## src/rtl/inst_fetch_if.sv

```systemverilog
// Fetch-stage bundle: instruction-memory handshake, held-instruction output
// toward the decoder, and the redirect path from execute.
interface inst_fetch_if;
    logic        imem_req;
    logic [31:0] imem_addr;
    logic        imem_ready;
    logic        imem_rvalid;
    logic [31:0] imem_rdata;
    logic [31:0] inst;
    logic [31:0] pc_out;
    logic        inst_valid;
    logic        inst_ack;
    logic        redirect;
    logic [31:0] redirect_target;
    logic        misalign_err;

    modport master (
        output imem_req, imem_addr, inst, pc_out, inst_valid, misalign_err,
        input  imem_ready, imem_rvalid, imem_rdata, inst_ack, redirect, redirect_target
    );

    modport slave (
        input  imem_req, imem_addr, inst, pc_out, inst_valid, misalign_err,
        output imem_ready, imem_rvalid, imem_rdata, inst_ack, redirect, redirect_target
    );
endinterface

```

## src/rtl/inst_fetch.sv

```systemverilog
// Instruction-fetch stage: owns the PC, fetches one word at a time from
// instruction memory and holds it until the decoder acknowledges it.
module inst_fetch #(
    parameter logic [31:0] RESET_PC = 32'h0000_0000,
    parameter logic [31:0] NOP_INST = 32'h0000_0013
) (
    input  logic         clk,
    input  logic         reset,
    inst_fetch_if.master bus
);
    typedef enum logic [1:0] {REQ, WAIT, HOLD, DRAIN} state_t;

    state_t      state_q;
    logic [31:0] pc_q;
    logic [31:0] inst_q;
    logic [31:0] pc_out_q;
    logic        inst_valid_q;
    logic        misalign_q;

    logic [31:0] pc_plus4_d;
    logic        target_aligned_d;

    assign pc_plus4_d       = pc_q + 32'd4;
    assign target_aligned_d = (bus.redirect_target[1:0] == 2'b00);

    assign bus.imem_req     = (state_q == REQ);
    assign bus.imem_addr    = pc_q;
    assign bus.inst         = inst_q;
    assign bus.pc_out       = pc_out_q;
    assign bus.inst_valid   = inst_valid_q;
    assign bus.misalign_err = misalign_q;

    always_ff @(posedge clk) begin
        if (reset) begin
            state_q      <= REQ;
            pc_q         <= RESET_PC;
            inst_q       <= NOP_INST;
            pc_out_q     <= RESET_PC;
            inst_valid_q <= 1'b0;
            misalign_q   <= 1'b0;
        end else if (bus.redirect && !target_aligned_d) begin
            // A misaligned target is rejected outright; everything else freezes.
            misalign_q <= 1'b1;
        end else if (bus.redirect) begin
            pc_q       <= {bus.redirect_target[31:2], 2'b00};
            misalign_q <= 1'b0;
            case (state_q)
                REQ:   if (bus.imem_ready) state_q <= DRAIN;
                WAIT:  state_q <= bus.imem_rvalid ? REQ : DRAIN;
                HOLD: begin
                    inst_valid_q <= 1'b0;
                    inst_q       <= NOP_INST;
                    state_q      <= REQ;
                end
                DRAIN: if (bus.imem_rvalid) state_q <= REQ;
                default: state_q <= REQ;
            endcase
        end else begin
            case (state_q)
                REQ:   if (bus.imem_ready) state_q <= WAIT;
                WAIT: begin
                    if (bus.imem_rvalid) begin
                        inst_q       <= bus.imem_rdata;
                        pc_out_q     <= pc_q;
                        inst_valid_q <= 1'b1;
                        state_q      <= HOLD;
                    end
                end
                HOLD: begin
                    if (bus.inst_ack) begin
                        pc_q         <= pc_plus4_d;
                        inst_valid_q <= 1'b0;
                        inst_q       <= NOP_INST;
                        state_q      <= REQ;
                    end
                end
                // The stale response belongs to a fetch abandoned by a redirect.
                DRAIN: if (bus.imem_rvalid) state_q <= REQ;
                default: state_q <= REQ;
            endcase
        end
    end
endmodule

```

## src/flat_wrapper.sv

```systemverilog
// flat-port wrapper written by rule: the top's interface ports become plain ports
module inst_fetch_flat 
#(
    parameter logic [31:0] RESET_PC = 32'h0000_0000,
    parameter logic [31:0] NOP_INST = 32'h0000_0013
)
  (clk, reset, bus_imem_req, bus_imem_addr, bus_inst, bus_pc_out, bus_inst_valid, bus_misalign_err, bus_imem_ready, bus_imem_rvalid, bus_imem_rdata, bus_inst_ack, bus_redirect, bus_redirect_target);
  inst_fetch_if bus_i ();
  input  logic clk;
  input  logic reset;
  output wire logic [$bits(bus_i.imem_req)-1:0] bus_imem_req;
  output wire logic [$bits(bus_i.imem_addr)-1:0] bus_imem_addr;
  output wire logic [$bits(bus_i.inst)-1:0] bus_inst;
  output wire logic [$bits(bus_i.pc_out)-1:0] bus_pc_out;
  output wire logic [$bits(bus_i.inst_valid)-1:0] bus_inst_valid;
  output wire logic [$bits(bus_i.misalign_err)-1:0] bus_misalign_err;
  input wire logic [$bits(bus_i.imem_ready)-1:0] bus_imem_ready;
  input wire logic [$bits(bus_i.imem_rvalid)-1:0] bus_imem_rvalid;
  input wire logic [$bits(bus_i.imem_rdata)-1:0] bus_imem_rdata;
  input wire logic [$bits(bus_i.inst_ack)-1:0] bus_inst_ack;
  input wire logic [$bits(bus_i.redirect)-1:0] bus_redirect;
  input wire logic [$bits(bus_i.redirect_target)-1:0] bus_redirect_target;
  assign bus_imem_req = bus_i.imem_req;
  assign bus_imem_addr = bus_i.imem_addr;
  assign bus_inst = bus_i.inst;
  assign bus_pc_out = bus_i.pc_out;
  assign bus_inst_valid = bus_i.inst_valid;
  assign bus_misalign_err = bus_i.misalign_err;
  assign bus_i.imem_ready = bus_imem_ready;
  assign bus_i.imem_rvalid = bus_imem_rvalid;
  assign bus_i.imem_rdata = bus_imem_rdata;
  assign bus_i.inst_ack = bus_inst_ack;
  assign bus_i.redirect = bus_redirect;
  assign bus_i.redirect_target = bus_redirect_target;
  inst_fetch #(.RESET_PC(RESET_PC), .NOP_INST(NOP_INST)) u_core (.clk(clk), .reset(reset), .bus(bus_i));
endmodule
```

## config.mk

```make
export PLATFORM = ihp-sg13g2
export DESIGN_NAME = inst_fetch_flat
export DESIGN_NICKNAME = d
export VERILOG_FILES = /design/src/rtl/inst_fetch_if.sv /design/src/rtl/inst_fetch.sv /design/src/flat_wrapper.sv
export SDC_FILE = /design/constraint.sdc
export NUM_CORES = 1
export LEC_CHECK = 0
export BUFFER_PORTS_ARGS = -buffer_cell sg13g2_buf_2
export CAP_MARGIN = 20
export CORE_ASPECT_RATIO = 0.8
export CORE_MARGIN = 24
export CORE_UTILIZATION = 53
export CTS_CLUSTER_SIZE = 6
export DETAILED_ROUTE_END_ITERATION = 8
export PLACE_DENSITY = 0.83
export REMOVE_ABC_BUFFERS = 1
export SLEW_MARGIN = 20
export SYNTH_ARGS = -nofsm -noshare
export SYNTH_HDL_FRONTEND = slang
export SYNTH_SLANG_ARGS = --single-unit
```

## constraint.sdc

```tcl
create_clock -name clk -period 1.4 [get_ports clk]
set_input_delay 0.21 -clock clk [delete_from_list [all_inputs] [get_ports clk]]
set_output_delay 0.21 -clock clk [all_outputs]
set_load 0.05 [all_outputs]
```

==> Word level (Yosys, flattened, before mapping) <==
Cells that the tools add are included.
{ "classes": {"multipliers": 0, "eq_ne": 7, "bitwise": 2, "add_sub_neg": 1, "div_mod_pow": 0, "n_lt_le_gt_ge": 0, "n_shift": 0, "n_reduce_logical": 12, "mux": 24} }
{ "ops": {"columns": ["op", "n"], "rows": [
  ["$mux W32", 7],
  ["$pmux W32 S2", 1],
  ["$add A32 B3 Y32 const B", 1],
  ["$pmux W2 S4", 2],
  ["$mux W2", 7],
  ["$reduce_and A4 Y1", 2],
  ["$reduce_bool A2 Y1", 4],
  ["$mux W1", 6],
  ["$ne A3 B3 Y1 const B", 2],
  ["$reduce_and A5 Y1", 1],
  ["$eq A2 B2 Y1 const B", 2],
  ["$logic_not A2 Y1", 2],
  ["$ne A2 B1 Y1 const B", 2],
  ["$reduce_and A3 Y1", 1],
  ["$eq A2 B1 Y1 const B", 1],
  ["$not A1 Y1", 2],
  ["$pmux W1 S2", 1],
  ["$logic_and A1 B1 Y1", 1],
  ["$logic_not A1 Y1", 1]
]} }
{ "word_totals": {"wordCells": 52, "output_inout_bits": 99, "latch_bits": 0, "inputBits": 70, "ff_bits": 100, "romBits": 0, "mem_bits_rw": 0, "mem_count": 0} }

==> Depth between registers and ports, before layout <==
Gate-level depths: netlist of run 1.
{ "logic_depth": {"word_depth": 5, "mapped_depth": 9, "ltp_nobuf": 5} }

==> Worst setup path before layout of run 1 <==
No wires, ideal clock.
{ "synth_timing": {"path_type": "reg-to-reg", "start": "register u_core.pc_q[3], in the netlist u_core.bus.imem_addr[3]", "end": "register u_core.pc_q[31], in the netlist u_core.bus.imem_addr[31]", "stages_incl_launch_ff": 8, "slack_ns": -0.074, "required_time_ns": 1.279, "arrival_time_ns": 1.352, "setup_ns": 0.121, "period_less_slack_ns": 1.474, "n_path_buf": 2, "path_cell_list": "dfrbpq_1 buf_8 nand3_1 buf_4 nor4_2 nand4_1 and3_1 or3_1"} }
{ "synth_between": {"elab_chain_cells": 4} }
{ "synth_rtl": {"columns": ["item", "line", "rtl"], "rows": [
  ["start: declaration", "inst_fetch.sv:14", "logic [31:0] pc_q;"],
  ["start signal: assignment", "inst_fetch.sv:45", "pc_q <= {bus.redirect_target[31:2], 2'b00};"],
  ["start signal: assignment", "inst_fetch.sv:71", "pc_q <= pc_plus4_d;"],
  ["$add A32 B3 Y32", "inst_fetch.sv:23", "assign pc_plus4_d = pc_q + 32'd4;"],
  ["$mux W32", "inst_fetch.sv:70", "if (bus.inst_ack) begin"],
  ["$mux W32", "inst_fetch.sv:59", "case (state_q)"],
  ["$mux W32", "inst_fetch.sv:44", "end else if (bus.redirect) begin"]
]} }
Every way passes these cells. The select of a mux whose other input is x is not followed.
A chain may end at the register's enable or synchronous reset.

==> Worst setup path after layout of run 1 <==
{ "layout_timing": {"start": "register u_core.pc_q[21], in the netlist u_core.bus.imem_addr[21]", "end": "register u_core.pc_q[30], in the netlist u_core.bus.imem_addr[30]"} }
Same word-level chain as after synthesis.

==> results of run 1 <==
## kinds of logic after synthesis
| group | count (synthesis) | synth area share, % |
|---|---|---|
| AO/OA/AOI/OAI | 140 | 15.7 |
| multiplexers | 9 | 1.81 |
| flip-flops | 96 | 52.1 |
| other | 2 | 0.161 |
| XOR/XNOR | 1 | 0.161 |
| AND/OR/NAND/NOR | 242 | 23.1 |
| buffers and inverters | 74 | 7.01 |
## state kept, by name, summed over array words and instances, names as in the netlist
| register | cells |
|---|---|
| u_core.bus.pc_out | 30 |
| u_core.bus.misalign_err | 1 |
| u_core.bus.inst | 32 |
| u_core.bus.imem_addr | 30 |
| u_core.state_q | 2 |
| u_core.bus.inst_valid | 1 |
## final timing paths
| check | from | end | slack, ns | depth (start not counted) |
|---|---|---|---|---|
| min reg2reg | u_core.bus.pc_out[3] | u_core.bus.pc_out[3] | 0.29 | 2 |
| max | u_core.bus.imem_addr[21] | u_core.bus.imem_addr[30] | 0.01 | 6 |
| max reg2reg | u_core.bus.imem_addr[21] | u_core.bus.imem_addr[30] | 0.01 | 6 |
| min | bus_redirect_target[20] | u_core.bus.imem_addr[20] | 0.10 | 3 |
## metal layers
layer / track usage [%] / up-vias / routed length [um]
Metal3: 14.1 / 232 / 9700
Metal5: 0 / - / 0
Metal2: 26.8 / 2338 / 13400
Metal4: 0.142 / 0 / 1170
Metal1: - / 2588 / -
## synthesized netlist by cell type
| library cell | count | share of area, % |
|---|---|---|
| nand4_1 | 14 | 1.7 |
| or2_1 | 4 | 0.40 |
| xor2_1 | 1 | 0.16 |
| a21oi_1 | 50 | 5.0 |
| nor2_1 | 60 | 4.8 |
| nor4_1 | 5 | 0.60 |
| buf_2 | 8 | 0.80 |
| and2_1 | 4 | 0.40 |
| a21o_1 | 9 | 1.3 |
| mux2_1 | 9 | 1.8 |
| buf_8 | 5 | 1.3 |
| or3_1 | 9 | 1.3 |
| nand2b_1 | 5 | 0.50 |
| nor3_1 | 14 | 1.4 |
| nand3_1 | 18 | 1.8 |
| or4_1 | 2 | 0.32 |
| dfrbpq_1 | 96 | 52 |
| inv_1 | 12 | 0.72 |
| nand3b_1 | 2 | 0.28 |
| a22oi_1 | 45 | 5.4 |
| o21ai_1 | 30 | 3.0 |
| and4_1 | 3 | 0.48 |
| nor4_2 | 3 | 0.72 |
| tiehi | 1 | 0.080 |
| nand2_1 | 85 | 6.8 |
| buf_4 | 3 | 0.48 |
| and3_1 | 5 | 0.70 |
| tielo | 1 | 0.080 |
| nor2b_1 | 9 | 0.90 |
| buf_1 | 46 | 3.7 |
| a221oi_1 | 6 | 0.96 |
## layout by cell type, fill, tap and decap left out
master	synthesis	routed
or4_1	2	2
nor4_1	5	5
a221oi_1	6	6
tiehi	1	96
buf_2	8	184
buf_1	46	81
nor2b_1	9	9
and3_1	5	5
nor4_2	3	3
a22oi_1	45	45
nand3_1	18	18
nand2b_1	5	5
nor3_1	14	12
mux2_1	9	9
dfrbpq_1	96	95
nand4_1	14	14
buf_4	3	5
or2_1	4	4
buf_8	5	3
nor2_2	0	1
a21o_1	9	9
nand3b_1	2	2
or3_1	9	9
nor3_2	0	2
and2_1	4	4
dfrbpq_2	0	1
nand2_2	0	1
tielo	1	4
nor2_1	60	59
buf_16	0	16
nand2_1	85	84
xor2_1	1	1
a21oi_1	50	50
o21ai_1	30	30
and4_1	3	3
inv_1	12	12
## power groups by stage
stage | combinational, mW | clock (mW) | sequential, mW
detailed placement | 0.592 | 0 | 3.87
CTS | 0.595 | 2.56 | 3.84
global route | 0.662 | 2.66 | 3.84
finish | 0.612 | 2.53 | 3.84
floorplan | 0.185 | 0 | 4.00
global placement | 0.579 | 0 | 3.87
## cell type report
cell class / count / area [um^2]
flip-flops and latches: 96 / 4700
multi-input cells: 392 / 3710
inverters: 12 / 65.3
repair buffers: 272 / 2380
fillers: 764 / 4220
tie cells: 100 / 726
clock buffers: 17 / 749
## stage by stage
stage          hold WS [ns]  setup TNS [ns]
6_report              0.103               0
4_1_cts              0.0861               0
5_1_grt              0.0794          -0.131
2_1_floorplan         0.263         -105.34
3_3_place_gp          0.283               0
3_5_place_dp          0.288               0
## worst max-delay path, delay by kind of cell (launching register included)
family	cells	cell delay, ns
buffers and inverters	1	0.17
flip-flops	1	0.24
AND/OR/NAND/NOR	3	0.57
AO/OA/AOI/OAI	1	0.12
multiplexers	1	0.16
## timing repair
| item | 4_1_cts | 5_1_grt |
|---|---|---|
| setup buffers | 0 | 11 |
| setup endpoints to repair | 0 | 38 |
| gates resized for setup | 0 | 13 |
==> impl_metrics.env, run 1 <==
export IMPL_p_per_area_nw_per_um2=566
export IMPL_cts_root_buf="buf_8"
export IMPL_p_switching_mw=1.27
export IMPL_final_cell_area_um2=12300
export IMPL_sw_frac_of_total_pct=18.2
export IMPL_synth_area_um2=9040
export IMPL_p_int_mw=5.71
export IMPL_grt_pass1_wl_mm=35.6
export IMPL_crit_arrival_ns=1.56
export IMPL_cp_end_kind="register"
export IMPL_drt_initial_drc_count=413
export IMPL_track_usage_pct=9.88
export IMPL_cellLeakagePower_nw=341
export IMPL_ir_worst_vdd_v=0.0130
export IMPL_clkPwrFrac_pct=36.2
export IMPL_antenna_found_initial=0
export IMPL_die_y_um=165
export IMPL_slew_viol_final=0
export IMPL_grt_max_degree=17
export IMPL_grt_pass1_vias=5113
export IMPL_cpPeakStageDelay_ns=0.27
export IMPL_routed_wl_mm=24.3
export IMPL_finalSetupViolCount=0
export IMPL_setup_slack_ns=0.0146
export IMPL_routabilityCongestion=0.506
export IMPL_total_power_mw=6.98
export IMPL_wl_per_cell_um=27.3
export IMPL_fp_row_count=30
export IMPL_postCtsHoldBufs=0
export IMPL_num_tap_cells=0
export IMPL_crit_fanout=6
export IMPL_clk_latency_ns=0.29
export IMPL_via_per_inst=5.80
export IMPL_yosys_warnings=1
export IMPL_cp_start_kind="register"
export IMPL_area_growth_pct=36.4
export IMPL_initial_core_util_pct=54.6
export IMPL_fin_crit_sh_pct=99.0
export IMPL_drc=0
export IMPL_finalHoldViolCount=0
export IMPL_port_buffers=164
export IMPL_status="complete, but fails checks"
export IMPL_synth_seq_cells=96
export IMPL_fin_crit_ns=1.39
export IMPL_cts_sinks=96
export IMPL_dp_cells=861
export IMPL_seq_power_share_pct=55.0
export IMPL_combPwrFrac_pct=8.8
export IMPL_crit_path_cell_trace="nand4_1 -> nor3_2 -> buf_1 -> nand3_1 -> mux2_1 -> a21o_1"
export IMPL_fin_util_pct=74.5
export IMPL_dp_hpwl_mm=19.5
export IMPL_clockBufferDepth=2
export IMPL_slew_headroom_pct=90.0
export IMPL_antenna_cells=0
export IMPL_cp_required_ns=1.57
export IMPL_finalNonFillerCells=889
export IMPL_finalClockSkew_ns=0.00543
export IMPL_cts_buffers=17
export IMPL_die_area_um2=32000
export IMPL_ant_nets=0
export IMPL_gr_total_overflow=0
export IMPL_drive_gt1_share_pct=24.3
export IMPL_core_um2=16500
export IMPL_die_x_um=194
export IMPL_io_pin_count=169
export IMPL_h_tree_depth=4
export IMPL_critPathSlowestCell="nand4_1"
export IMPL_layout_nets=961
export IMPL_postPlaceCellArea_um2=11400
export IMPL_violations="fanout limit"
export IMPL_postSynthAreaPerCell_um2=16.0
export IMPL_drv_fanout=1
export IMPL_clock_fmax_mhz=722
export IMPL_drt_pass1_iterations=5
export IMPL_cts_clk_slew_worst_paths_ns=0.03
export IMPL_max_cap_violations=0
export IMPL_criticalPathCategory="register to register"
export IMPL_worstMarginPinSlew_ns=0.252
export IMPL_synth_cell_type_count=31
export IMPL_dp_slack_ns=0.0605
export IMPL_ys_seq_area_share_pct=52.1
export IMPL_vias=5158
export IMPL_syn_inst=564
export IMPL_hold_class="input port to register"
export IMPL_cts_tree="built"
Power figures use the tool's default switching activity.
==> run 2, diff against run 1 <==
CORE_UTILIZATION = 47   (was 53)
PLACE_DENSITY = 0.78   (was 0.83)
clock period = 1.1 ns   (was 1.4 ns; I/O delays follow)
==> run 2 against run 1 <==
  * The flow finishes with violations (fanout limit, setup timing)
  * Utilization is 0.76 points higher
  * Register-to-register slack worse by 0.19 ns
  * Maximum frequency is 8.9% higher
  * First-iteration DRC count is 0.24% higher
  * Clock-buffer cell count stayed put
  * Clock power is 28% higher
  * Critical path type unchanged
  * Largest cell class unchanged
==> impl_metrics.env, run 2 (synthesized netlist as in run 1, its figures left out) <==
export IMPL_r2r_setup_slack_ns=-0.17
export IMPL_fin_crit_ns=1.27
export IMPL_slew_headroom_pct=90.4
export IMPL_rsz0062_at_grt="yes"
export IMPL_grt_pass1_vias=5423
export IMPL_drive_gt1_share_pct=35.1
export IMPL_fillers=791
export IMPL_ant_nets=0
export IMPL_fin_crit_sh_pct=116
export IMPL_busiest_layer="Metal2"
export IMPL_final_common_cell="buf_2"
export IMPL_clk_latency_ns=0.30
export IMPL_crit_fanout=5
export IMPL_mostFrequentLayoutCells="189 x buf_2, 103 x buf_1, 96 x tiehi, 94 x dfrbpq_1, 56 x nand2_1"
export IMPL_cp_start_kind="register"
export IMPL_via_per_inst=5.81
export IMPL_cts_tree="built"
export IMPL_cts_sinks=96
export IMPL_metal2_usage_pct=26.0
export IMPL_initial_core_util_pct=48.3
export IMPL_layout_nets=1031
export IMPL_core_um2=18700
export IMPL_ir_worst_vdd_v=0.0122
export IMPL_total_power_mw=9.11
export IMPL_cts_clk_slew_worst_paths_ns=0.03
export IMPL_dp_hpwl_mm=20.3
export IMPL_crit_arrival_ns=1.41
export IMPL_reg2regPathDepth=7
export IMPL_dp_slack_ns=-0.171
export IMPL_use_metal3_pct=13.7
export IMPL_cts_root_buf="buf_8"
export IMPL_routabilityCongestion=0.530
export IMPL_crit_start="u_core.bus.imem_addr[4]"
export IMPL_antenna_cells=0
export IMPL_setup_slack_ns=-0.172
export IMPL_finalNonFillerCells=959
export IMPL_grt_max_degree=17
export IMPL_gr_total_overflow=0
export IMPL_drt_pass1_iterations=5
export IMPL_finalHoldViolCount=0
export IMPL_r2r_end="u_core.bus.imem_addr[18]"
export IMPL_num_tap_cells=0
export IMPL_die_y_um=172
export IMPL_finalClockSkew_ns=0.0140
export IMPL_worstMarginPinSlew_ns=0.240
export IMPL_port_buffers=164
export IMPL_largest_reg_flops=32
export IMPL_drt_initial_drc_count=414
export IMPL_rr_startpoint="u_core.bus.imem_addr[4]"
export IMPL_tns_ns=-2.39
export IMPL_grt_pass1_wl_mm=38.0
export IMPL_antenna_found_initial=0
export IMPL_cts_buffers=17
export IMPL_status="complete, but fails checks"
export IMPL_vias=5570
export IMPL_grtUsagemetal4_pct=0.234
export IMPL_setup_worst_path_end="u_core.bus.imem_addr[18]"
export IMPL_slew_viol_final=0
export IMPL_clockBufferDepth=2
export IMPL_drc=0
export IMPL_die_x_um=203
export IMPL_clock_fmax_mhz=786
export IMPL_die_area_um2=34900
export IMPL_max_cap_violations=0
export IMPL_h_tree_depth=4
export IMPL_hold_class="input port to register"
export IMPL_finalSetupViolCount=42
export IMPL_cp_end_kind="register"
export IMPL_area_growth_pct=55.7
export IMPL_io_pin_count=169
export IMPL_wl_per_cell_um=27.9
export IMPL_dp_cells=905
export IMPL_fp_row_count=32
export IMPL_drv_fanout=1
export IMPL_track_usage_pct=9.56
export IMPL_criticalPathCategory="register to register"
export IMPL_violations="fanout limit, setup timing"
export IMPL_routed_wl_mm=26.8
export IMPL_cellLeakagePower_nw=410
export IMPL_cp_required_ns=1.24
export IMPL_p_per_area_nw_per_um2=648
## run 2: where the power goes
part | internal (mW) | total, mW | switching, mW
registers | 4.84 | 4.88 | 0.0381
logic | 0.412 | 1.01 | 0.594
clock network | 2.18 | 3.23 | 1.05
## run 2: worst max-delay path, stage by stage (launching register included)
cell,delay [ns]
dfrbpq_1,0.18
nand3_1,0.10
buf_4,0.11
nor4_2,0.13
buf_2,0.13
nor2b_2,0.14
nand3_1,0.14
a221oi_1,0.19
## run 2: area by class of cell
| cell class | count | area, um^2 | area share (%) |
|---|---|---|---|
| clock buffers | 17 | 749 | 5.33 |
| tie cells | 100 | 726 | 5.16 |
| repair buffers | 342 | 3770 | 26.8 |
| flip-flops and latches | 96 | 4710 | 33.4 |
| inverters | 12 | 65.3 | 0.464 |
| multi-input cells | 392 | 4050 | 28.8 |
## run 2: what timing repair did
action / 4_1_cts / 5_1_grt
setup buffers: 21 / 22
resized for setup: 45 / 116
pin swaps: 30 / 89
hold buffers: 0 / 0
setup endpoints to repair: 68 / 89
## run 2: metrics by stage
stage / utilization, % / instance area (um^2) / hold slack, ns
floorplan: - / 9180 / 0.218
finish: 75.3 / 14100 / 0.0501
global placement: 64.1 / 12000 / 0.285
CTS: 70.3 / 13100 / 0.0368
global route: 75.3 / 14100 / 0.0117
detailed placement: 64.1 / 12000 / 0.289
## run 2: how the worst min path moves through the flow
stage          cells past startpoint                        to               startpoint
2_1_floorplan                      1  u_core.bus.imem_addr[16]                    reset
3_3_place_gp                       2      u_core.bus.pc_out[9]     u_core.bus.pc_out[9]
3_5_place_dp                       2     u_core.bus.pc_out[23]    u_core.bus.pc_out[23]
4_1_cts                            3  u_core.bus.imem_addr[20]  bus_redirect_target[20]
5_1_grt                            3  u_core.bus.imem_addr[20]  bus_redirect_target[20]
6_report                           3  u_core.bus.imem_addr[20]  bus_redirect_target[20]
## run 2: per-layer routing
layer	share of wire (%)	wire length, um
Metal2	55	14800
Metal4	5.7	1510
Metal5	0.052	14
Metal3	39	10400
